$ cat config.mk
export PLATFORM = ihp-sg13g2
export DESIGN_NAME = weighted_rr_arbiter
export DESIGN_NICKNAME = d
export VERILOG_FILES = /design/src/rtl/weighted_rr_pkg.sv /design/src/rtl/rr_pick.sv /design/src/rtl/weighted_rr_arbiter.sv
export SDC_FILE = /design/constraint.sdc
export NUM_CORES = 1
export LEC_CHECK = 0
export ABC_AREA = 1
export BUFFER_PORTS_ARGS = -buffer_cell sg13g2_buf_2
export CORE_ASPECT_RATIO = 2
export CORE_MARGIN = 22
export CORE_UTILIZATION = 30
export DETAILED_ROUTE_END_ITERATION = 10
export GPL_ROUTABILITY_DRIVEN = 1
export SYNTH_ARGS = -nofsm -noshare
export SYNTH_HDL_FRONTEND = slang
export SYNTH_SLANG_ARGS = --single-unit
$ cat constraint.sdc
create_clock -name clk -period 8.62 [get_ports clk]
set_input_delay 0 -clock clk [delete_from_list [all_inputs] [get_ports clk]]
set_output_delay 0 -clock clk [all_outputs]
set_load 0.05 [all_outputs]
$ cat src/rtl/weighted_rr_pkg.sv
// Shared types and helpers for the weighted round-robin arbiter.
package weighted_rr_pkg;

    localparam int unsigned MaxChannels = 64;
    localparam int unsigned MaxWeightW  = 16;

    typedef enum logic [1:0] {
        INIT,
        IDLE,
        GRANT
    } state_t;

    // A programmed weight of zero still grants one cycle.
    function automatic logic [MaxWeightW-1:0] w_eff(input logic [MaxWeightW-1:0] w);
        return (w == '0) ? MaxWeightW'(1) : w;
    endfunction

    // Rotate the low n bits of v left by one position.
    function automatic logic [MaxChannels-1:0] rotate_left(input logic [MaxChannels-1:0] v,
                                                           input int unsigned n);
        logic [MaxChannels-1:0] r;
        r = '0;
        for (int unsigned i = 0; i < MaxChannels; i++) begin
            if (i < n) begin
                r[(i + 1) % n] = v[i];
            end
        end
        return r;
    endfunction

endpackage

$ cat src/rtl/rr_pick.sv
// Circular priority pick: first requester after ptr, wrapping round to ptr itself.
module rr_pick
    import weighted_rr_pkg::*;
#(
    parameter int unsigned CHANNELS = 8
) (
    input  logic [CHANNELS-1:0] ptr,
    input  logic [CHANNELS-1:0] r,
    output logic [CHANNELS-1:0] winner
);

    logic [MaxChannels-1:0] cand;

    always_comb begin
        winner = '0;
        cand   = MaxChannels'(ptr);
        for (int unsigned k = 0; k < CHANNELS; k++) begin
            cand = rotate_left(cand, CHANNELS);
            if (winner == '0 && (cand[CHANNELS-1:0] & r) != '0) begin
                winner = cand[CHANNELS-1:0];
            end
        end
    end

endmodule

$ cat src/rtl/weighted_rr_arbiter.sv
// Weighted round-robin arbiter: holds each grant for up to its channel weight in cycles,
// hands over without a bubble and registers a prediction of the next winner.
module weighted_rr_arbiter
    import weighted_rr_pkg::*;
#(
    parameter int unsigned CHANNELS = 8,
    parameter int unsigned WEIGHT_W = 4
) (
    input  logic                         clk,
    input  logic                         rst,
    input  logic [CHANNELS-1:0]          req,
    input  logic [CHANNELS*WEIGHT_W-1:0] weight,
    input  logic                         weight_load,
    output logic [CHANNELS-1:0]          gnt,
    output logic                         gnt_valid,
    output logic                         gnt_last,
    output logic [CHANNELS-1:0]          next_gnt
);

    localparam logic [CHANNELS-1:0] PtrRst = {1'b1, {(CHANNELS - 1){1'b0}}};
    localparam logic [CHANNELS*WEIGHT_W-1:0] WeightRst = {CHANNELS{WEIGHT_W'(1)}};

    state_t                       state_q, state_d;
    logic [WEIGHT_W-1:0]          credit_q, credit_d;
    logic [CHANNELS-1:0]          ptr_q, ptr_d;
    logic [CHANNELS-1:0]          gnt_q, gnt_d;
    logic [CHANNELS-1:0]          next_gnt_q, next_gnt_d;
    logic [CHANNELS*WEIGHT_W-1:0] weight_q;
    logic                         gnt_valid_q, gnt_last_q;
    logic [CHANNELS-1:0]          winner, pred_ptr;
    logic [WEIGHT_W-1:0]          win_weight, win_credit;
    logic                         hold;

    rr_pick #(.CHANNELS(CHANNELS)) u_pick_gnt (
        .ptr    (ptr_q),
        .r      (req),
        .winner (winner)
    );

    // Prediction scans from the grant being loaded, or from ptr when nothing is granted.
    assign pred_ptr = (gnt_d != '0) ? gnt_d : ptr_d;

    rr_pick #(.CHANNELS(CHANNELS)) u_pick_next (
        .ptr    (pred_ptr),
        .r      (req),
        .winner (next_gnt_d)
    );

    always_comb begin
        win_weight = '0;
        for (int unsigned i = 0; i < CHANNELS; i++) begin
            if (winner[i]) begin
                win_weight = win_weight | weight_q[i*WEIGHT_W +: WEIGHT_W];
            end
        end
        win_credit = WEIGHT_W'(w_eff(MaxWeightW'(win_weight)));
    end

    always_comb begin
        state_d  = state_q;
        credit_d = credit_q;
        ptr_d    = ptr_q;
        gnt_d    = gnt_q;
        hold     = 1'b0;
        case (state_q)
            INIT: begin
                state_d  = IDLE;
                gnt_d    = '0;
                credit_d = '0;
            end
            IDLE, GRANT: begin
                hold = (state_q == GRANT) && ((req & gnt_q) != '0) &&
                       (credit_q > WEIGHT_W'(1));
                if (hold) begin
                    credit_d = credit_q - WEIGHT_W'(1);
                end else begin
                    gnt_d = winner;
                    if (winner != '0) begin
                        ptr_d    = winner;
                        credit_d = win_credit;
                        state_d  = GRANT;
                    end else begin
                        credit_d = '0;
                        state_d  = IDLE;
                    end
                end
            end
            default: begin
                state_d  = INIT;
                gnt_d    = '0;
                credit_d = '0;
            end
        endcase
    end

    always_ff @(posedge clk or posedge rst) begin
        if (rst) begin
            state_q     <= INIT;
            credit_q    <= '0;
            ptr_q       <= PtrRst;
            weight_q    <= WeightRst;
            gnt_q       <= '0;
            next_gnt_q  <= '0;
            gnt_valid_q <= 1'b0;
            gnt_last_q  <= 1'b0;
        end else begin
            state_q     <= state_d;
            credit_q    <= credit_d;
            ptr_q       <= ptr_d;
            gnt_q       <= gnt_d;
            next_gnt_q  <= next_gnt_d;
            gnt_valid_q <= |gnt_d;
            gnt_last_q  <= (state_d == GRANT) && (credit_d == WEIGHT_W'(1));
            if (weight_load) begin
                weight_q <= weight;
            end
        end
    end

    assign gnt       = gnt_q;
    assign gnt_valid = gnt_valid_q;
    assign gnt_last  = gnt_last_q;
    assign next_gnt  = next_gnt_q;

endmodule

==> metrics.txt, run 1 <==
status finished with violations; failing checks max-fanout violations; diode count 0; CP endpoint kind flip-flop; Syn. warnings 1; f_max 125.8 MHz; DP HPWL 22,980 um; min Tclk post-route 7.952 ns; Area contributors post-synth dfrbpq_1, nand2_1, nor2_1, nand2_2, nand3_1; Max Cap Viol 0; num rows 71; Clock Sinks 63; CTS HTree Levels 4; Layout area overhead 15.50%; tap cells 0; final cell count without fillers 1,074; vias in the first global route 6,111; most frequent CP cell nand2_2; die area 56,840 um2; floorplan core area 36,460 um2; largest net degree at the start of global routing 17; Yosys cell types 34; CTS Buffer Depth 2; Avg Cell Area, Syn 11.73 um2; Post-Place Cells 1,009; XOR/XNOR Fraction of Synth Area 0.2618%; Post-synth top cells nand2_1, nor2_1, nand2_2; starting density of the core 30.41%; grt Metal2 use 19.65%; max-fanout violation count 1; Max transition margin 86.10%; global routing usage on Metal3 8.385%; Detail Route Antenna Nets 0; max incr delay on CP 0.27 ns; final slew viol count 0; Yosys top cell by area dfrbpq_1; Post-Synthesis Cell Area 11,090 um2; Main synth FF type dfrbpq_1; Final Hold Vio Count 0; Metal4 usage 0.6092%; pre-CTS WS 0.4916 ns; busiest grt layer Metal2; fraction of layout cells with a size suffix above 1 22.44%; share of the synthesized area in the top cell type 27.84%; CP required 8.79 ns; simple-gate share of the synthesized area 46.36%; Final Wtd Congestion 0.5203; Final Skew 0.008137 ns; Yosys reg bits 63; WS Path Type flip-flop to flip-flop; IO Port Bufs 60; compound-cell area share of the yosys netlist 11.58%; top cell family by delay on the critical path simple AND/OR/NAND/NOR gates; Worst Path Arrival 8.12 ns; Fin Setup TNS 0 ns; Worst Path Buf+Inv 12; CTS tree built; aggregate global routing overflow 0; Die Ht 315.9 um; Iter 0 DRT Violations 613; worst setup margin 0.6681 ns; Slew @ Worst Pin 0.3486 ns; die width 179.9 um; Clock transition at path regs 0.03 ns; I/O Pins 61; HP Class input port to async pin; post-synthesis sequential area ratio 27.84%; clock latency on the worst-skew pair 0.29 ns; final WL 28,530 um; multiplexer share of the synthesized area 2.946%; vias per cell 6.292; Mapped Nets 988; overall routing resource usage 6.843%; TritonCTS Buffers 17; Avg WL per Cell 26.57 um; # DRC 0; initial antenna violation count 0; final net count 1,118; via count 6,758; Post-Syn Instances 945; Final Setup Violations 0; critical path launch point type flip-flop; largest family of logic cells by synthesized area simple AND/OR/NAND/NOR gates; 1st-pass router iterations 5; first-pass GRT wire length 43,120 um; Final period util 92.25%; CP max FO 8; CP max-delay cell dfrbpq_1; Root Buffer buf_8; most frequent cell after synthesis nand2_1
placed cells by master (no fill, tap or decap), drive strengths merged, types with 19 or more instances in the layout:
| cell type | n |
|---|---|
| nor2b | 19 |
| inv | 93 |
| a22oi | 26 |
| a21oi | 46 |
| nand3 | 71 |
| buf | 148 |
| dlygate4sd3 | 32 |
| nand2 | 281 |
| nor3 | 32 |
| nor2 | 159 |
| dfrbpq | 63 |
| o21ai | 37 |
sequential cells by signal, summed over array words and instances, names as in the netlist:
name,flops
ptr_q,8
gnt,8
state_q,1
next_gnt,8
credit_q,4
gnt_valid,1
weight_q,32
gnt_last,1
logic make-up after synthesis:
family                 after synthesis
XOR/XNOR                             2
multiplexers                        18
buffers and inverters              144
AND/OR/NAND/NOR                    597
flip-flops                          63
AO/OA/AOI/OAI                      121
worst paths after layout:
path,to,cells past startpoint,slack [ns],from
max,next_gnt[3],82,0.67,ptr_q[1]
min,gnt_last,2,0.04,rst
max reg2reg,next_gnt[3],82,0.67,ptr_q[1]
min reg2reg,weight_q[1],2,0.29,weight_q[1]
max in group asynchronous,next_gnt[2],5,7.72,rst
min in group clk,weight_q[18],4,0.04,weight_load
cell type report:
| type | instances | area (um2) |
|---|---|---|
| fillers | 2464 | 23650 |
| multi-input cells | 738 | 6780 |
| flip-flops and latches | 63 | 3086 |
| repair buffers | 163 | 1642 |
| clock buffers | 17 | 749.3 |
| inverters | 92 | 542.5 |
| clock inverters | 1 | 5.443 |
routing by layer:
metal / share of wire [%] / routed length (um)
Metal5: 0.039 / 11
Metal2: 54 / 15360
Metal3: 35 / 10080
Metal4: 11 / 3076
metrics by stage:
step / utilization [%] / instance area, um2 / hold WS [ns]
global placement: 31.16 / 11360 / 0.1382
detailed placement: 31.16 / 11360 / 0.1372
CTS: 34.66 / 12640 / 0.01965
finish: 35.13 / 12810 / 0.04082
floorplan: - / 11090 / 0.07646
global route: 35.13 / 12810 / 0.02944
repair_timing:
action	in CTS	in global routing
hold buffers	32	0
setup buffers	0	15
endpoints found under the setup margin	0	8
endpoints found under the hold margin	32	0
gates resized for setup	0	1
Power of run 1 is not shown: default switching activity piles up to over one toggle a cycle in this logic, so the estimate is an artifact.
==> inputs of run 2 (changes only) <==
--- a/config.mk
+++ b/config.mk
@@ -12,6 +12,7 @@
 export CORE_UTILIZATION = 30
 export DETAILED_ROUTE_END_ITERATION = 10
 export GPL_ROUTABILITY_DRIVEN = 1
+export RECOVER_POWER = 50
 export SYNTH_ARGS = -nofsm -noshare
 export SYNTH_HDL_FRONTEND = slang
 export SYNTH_SLANG_ARGS = --single-unit
==> run 2 against run 1 <==
Against the previous run:
- the run still ends with max-fanout violations unresolved
- critical endpoint unchanged
- cell count unchanged
- wire length decreased by 0.25%
- global-route usage unchanged
- critical path depth unchanged
- maximum frequency increased by 0.28%
- design area decreased by 0.27%
- register-to-register slack improved by 0.02 ns
- hold slack about the same
- utilization decreased by 0.095 points
==> metrics.txt, run 2 (same netlist as run 1, synthesis figures left out) <==
Biggest register weight_q; Final Skew 0.008190 ns; Reg area 3086 um2; Fin Hold WS 0.04050 ns; floorplan core area 36,460 um2; num rows 71; aggregate global routing overflow 0; CP max-delay cell dfrbpq_1; Detail Route Antenna Nets 0; Final Setup Violations 0; critical path launch point type flip-flop; commonest non-fill, non-tap cells in the layout nand2_1, nor2_1, nand2_2, buf_1, inv_1; area of the multi-input gates 6780 um2; WS Path Type flip-flop to flip-flop; vias in the first global route 6,111; overall routing resource usage 6.843%; Final Hold Vio Count 0; DP HPWL 22,980 um; # DRC 0; IO Port Bufs 60; max-fanout violation count 1; max reg flops 32; fraction of layout cells with a size suffix above 1 20.67%; vias per cell 6.302; failing checks max-fanout violations; Clock transition at path regs 0.03 ns; diode count 0; most common cell after layout, fill and taps aside nand2_1; Die Ht 315.9 um; HP Class input port to async pin; CTS HTree Levels 4; pre-CTS WS 0.4916 ns; Avg WL per Cell 26.50 um; largest net degree at the start of global routing 17; 1st-pass router iterations 5; tap cells 0; TritonCTS Buffers 17; CP max FO 8; status finished with violations; Iter 0 DRT Violations 613; most frequent CP cell nand2_2; starting density of the core 30.41%; filler cell count 2,472; Worst Path Arrival 8.10 ns; worst setup margin 0.6900 ns; f_max 126.1 MHz; CTS tree built; Clock Sinks 63; first-pass GRT wire length 43,120 um; Final Wtd Congestion 0.5203; Max transition margin 85.88%; final net count 1,118; die width 179.9 um; die area 56,840 um2; final WL 28,460 um; initial antenna violation count 0; Layout area overhead 15.19%; Worst Path Buf+Inv 12; clock latency on the worst-skew pair 0.29 ns; I/O Pins 61; CTS Buffer Depth 2; Root Buffer buf_8; via count 6,768; Slew @ Worst Pin 0.3539 ns; min Tclk post-route 7.930 ns; Max Cap Viol 0; Final period util 92.00%; CP required 8.79 ns; max incr delay on CP 0.26 ns; top cell family by delay on the critical path simple AND/OR/NAND/NOR gates; CP endpoint kind flip-flop; final slew viol count 0
-- run 2: cell count changes in the layout (fill, tap and decap cells not counted) --
cell | before | now
buf_1 | 63 | 82
buf_2 | 63 | 44
-- run 2: worst paths after layout --
kind,startpoint,endpoint,slack [ns],depth (start not counted)
setup / recovery,ptr_q[1],next_gnt[3],0.69,82
max in group asynchronous,rst,next_gnt[2],7.71,5
setup reg to reg,ptr_q[1],next_gnt[3],0.69,82
hold / removal,rst,gnt_last,0.04,2
hold reg to reg,weight_q[1],weight_q[1],0.29,2
min in group clk,weight_load,weight_q[18],0.04,4
-- run 2: per-layer routing --
layer / global-route usage (%) / wire length [um] / vias up
Metal5: 0 / 1 / -
Metal4: 0.6092 / 3072 / 2
Metal3: 8.385 / 10060 / 402
Metal2: 19.65 / 15330 / 3016
Metal1: - / - / 3348
-- run 2: cell type report --
type | instances | share of cell area (%)
clock inverter | 1 | 0.04262
multi-input combinational | 738 | 53.09
timing repair buffer | 163 | 12.59
clock buffer | 17 | 5.867
inverter | 92 | 4.248
sequential | 63 | 24.17
-- run 2: worst register-to-register path, delay by kind of cell (launching register included) --
| kind | cells | stage delay, ns |
|---|---|---|
| AOI/OAI and AO/OA | 5 | 0.86 |
| and+or+nand+nor | 65 | 5.51 |
| buffers and inverters | 12 | 1.17 |
| DFF | 1 | 0.26 |
-- run 2: through the flow --
step | util (%) | setup TNS [ns] | instance area, um2 | cells
CTS | 34.66 | 0 | 12640 | 1059
detailed placement | 31.16 | 0 | 11360 | 1009
finish | 35.03 | 0 | 12770 | 1074
global route | 35.03 | -0.3836 | 12770 | 1074
global placement | 31.16 | 0 | 11360 | 1009
floorplan | - | 0 | 11090 | 945
-- run 2: timing repair --
item	4_1_cts	5_1_grt
hold buffers	32	0
setup buffers	0	15
setup endpoints to repair	0	8
resized for setup	0	1
endpoints found under the hold margin	32	0
Power of run 2 is left out for the same reason.
==> inputs of run 3 (changes only) <==
==> constraint.sdc (replaced) <==
create_clock -name clk -period 7.2 [get_ports clk]
set_input_delay 0 -clock clk [delete_from_list [all_inputs] [get_ports clk]]
set_output_delay 0 -clock clk [all_outputs]
set_load 0.05 [all_outputs]
==> run 3 against run 2 <==
Against the previous run:
- the run ends with max-fanout violations, negative setup slack unresolved
- clock-buffer cell count unchanged
- cell count grew 18%
- critical endpoint is now gnt_last
- sequential cell count unchanged
- setup slack worse by 0.88 ns
- die area did not move
- via count increased by 15%
- critical path depth up 11
- first-iteration DRC count is 22% higher
- global-route usage is 0.16 points higher
- non-clock buffer count rose by 191
- design area grew 16%
- hold slack worse by 0.0058 ns
==> metrics.txt, run 3 (same netlist as run 1, synthesis figures left out) <==
failing checks max-fanout violations, negative setup slack; max reg flops 32; largest net degree at the start of global routing 17; Layout area overhead 34.18%; Detail Route Antenna Nets 0; Iter 0 DRT Violations 747; status finished with violations; Final Setup Violations 11; vias per cell 6.138; clock latency on the worst-skew pair 0.29 ns; floorplan core area 36,460 um2; CTS HTree Levels 4; worst setup margin -0.1875 ns; # DRC 0; num rows 71; CP max FO 7; Reg area 3101 um2; Clock Sinks 63; top cell family by delay on the critical path buffers and inverters; overall routing resource usage 6.999%; Root Buffer buf_8; Biggest register weight_q; Worst Path Arrival 7.55 ns; most frequent CP cell buf_1; CP max-delay cell nand4_1; most common cell after layout, fill and taps aside buf_1; max-fanout violation count 1; CP required 7.36 ns; fraction of layout cells with a size suffix above 1 30.99%; Final Wtd Congestion 0.5299; initial antenna violation count 0; WS Path Type flip-flop to flip-flop; Final Skew 0.004106 ns; f_max 135.4 MHz; Clock transition at path regs 0.03 ns; starting density of the core 30.41%; Max Cap Viol 0; aggregate global routing overflow 0; RSZ-0062 raised after global routing yes; DP HPWL 23,720 um; CTS Buffer Depth 2; first-pass GRT wire length 44,090 um; Worst Path Buf+Inv 53; die area 56,840 um2; vias in the first global route 6,309; IO Port Bufs 60; min Tclk post-route 7.387 ns; 1st-pass router iterations 5; via count 7,765; area of the multi-input gates 7283 um2; diode count 0; Die Ht 315.9 um; Final period util 102.6%; CP endpoint kind flip-flop; tap cells 0; HP Class input port to async pin; Slew @ Worst Pin 0.3486 ns; flop-to-flop setup slack -0.19 ns; max incr delay on CP 0.22 ns; filler cell count 2,330; CTS tree built; Final Hold Vio Count 0; commonest non-fill, non-tap cells in the layout buf_1, nand2_1, nand2_2, nor2_1, buf_2; I/O Pins 61; Max transition margin 86.10%; critical path launch point type flip-flop; Avg WL per Cell 25.36 um; final net count 1,309; die width 179.9 um; pre-CTS WS -0.2843 ns; TritonCTS Buffers 17; final WL 32,080 um; final slew viol count 0
-- run 3: cell types whose count changed in the layout (fill, tap and decap cells not counted), sizes merged --
cell	change
dlygate4sd3	+3
buf	+188
-- run 3: final timing paths --
kind / end / cells after the start / from
max: gnt_last / 93 / ptr_q[1]
min: weight_q[15] / 2 / rst
max reg2reg: gnt_last / 93 / ptr_q[1]
min reg2reg: weight_q[17] / 2 / weight_q[17]
max in group asynchronous: weight_q[12] / 6 / rst
min in group clk: weight_q[1] / 4 / weight_load
-- run 3: worst reg2reg max path, delay by kind of cell (launching register included) --
family                 cells  stage delay, ns
AOI/OAI and AO/OA          4            0.35
and+or+nand+nor           36            2.83
DFF                        1            0.20
buffers and inverters     53            3.89
-- run 3: cell type report --
class	instances	share of cell area [%]
clock buffers	17	5.037
clock inverters	1	0.03659
multi-input cells	738	48.95
inverters	92	3.707
repair buffers	354	21.43
flip-flops and latches	63	20.84
-- run 3: metrics by stage --
step / utilization (%) / instances / instance area [um2] / setup TNS (ns) / hold WS (ns)
after global routing: 40.81 / 1265 / 14880 / -6.369 / 0.03372
after floorplan: - / 945 / 11090 / 0 / 0.07646
after detailed placement: 31.89 / 1042 / 11630 / -2.262 / 0.1380
final: 40.81 / 1265 / 14880 / -0.6286 / 0.03469
after CTS: 36.08 / 1112 / 13150 / 0 / 0.03716
after global placement: 31.89 / 1042 / 11630 / -1.495 / 0.1393
-- run 3: per-layer routing --
layer | routed length, um | up-vias | share of wire, % | GRT usage [%]
Metal5 | 2 | - | 0.0062 | 0
Metal4 | 5073 | 2 | 16 | 0.9810
Metal2 | 16670 | 3424 | 52 | 20.36
Metal3 | 10340 | 604 | 32 | 8.085
Metal1 | - | 3735 | - | -
-- run 3: timing repair --
item,CTS,global route
hold buffers,35,0
hold endpoints to repair,32,0
pin swaps,13,89
setup buffers,18,153
gates resized for setup,4,143
setup endpoints to repair,8,8
Power of run 3 is left out for the same reason.
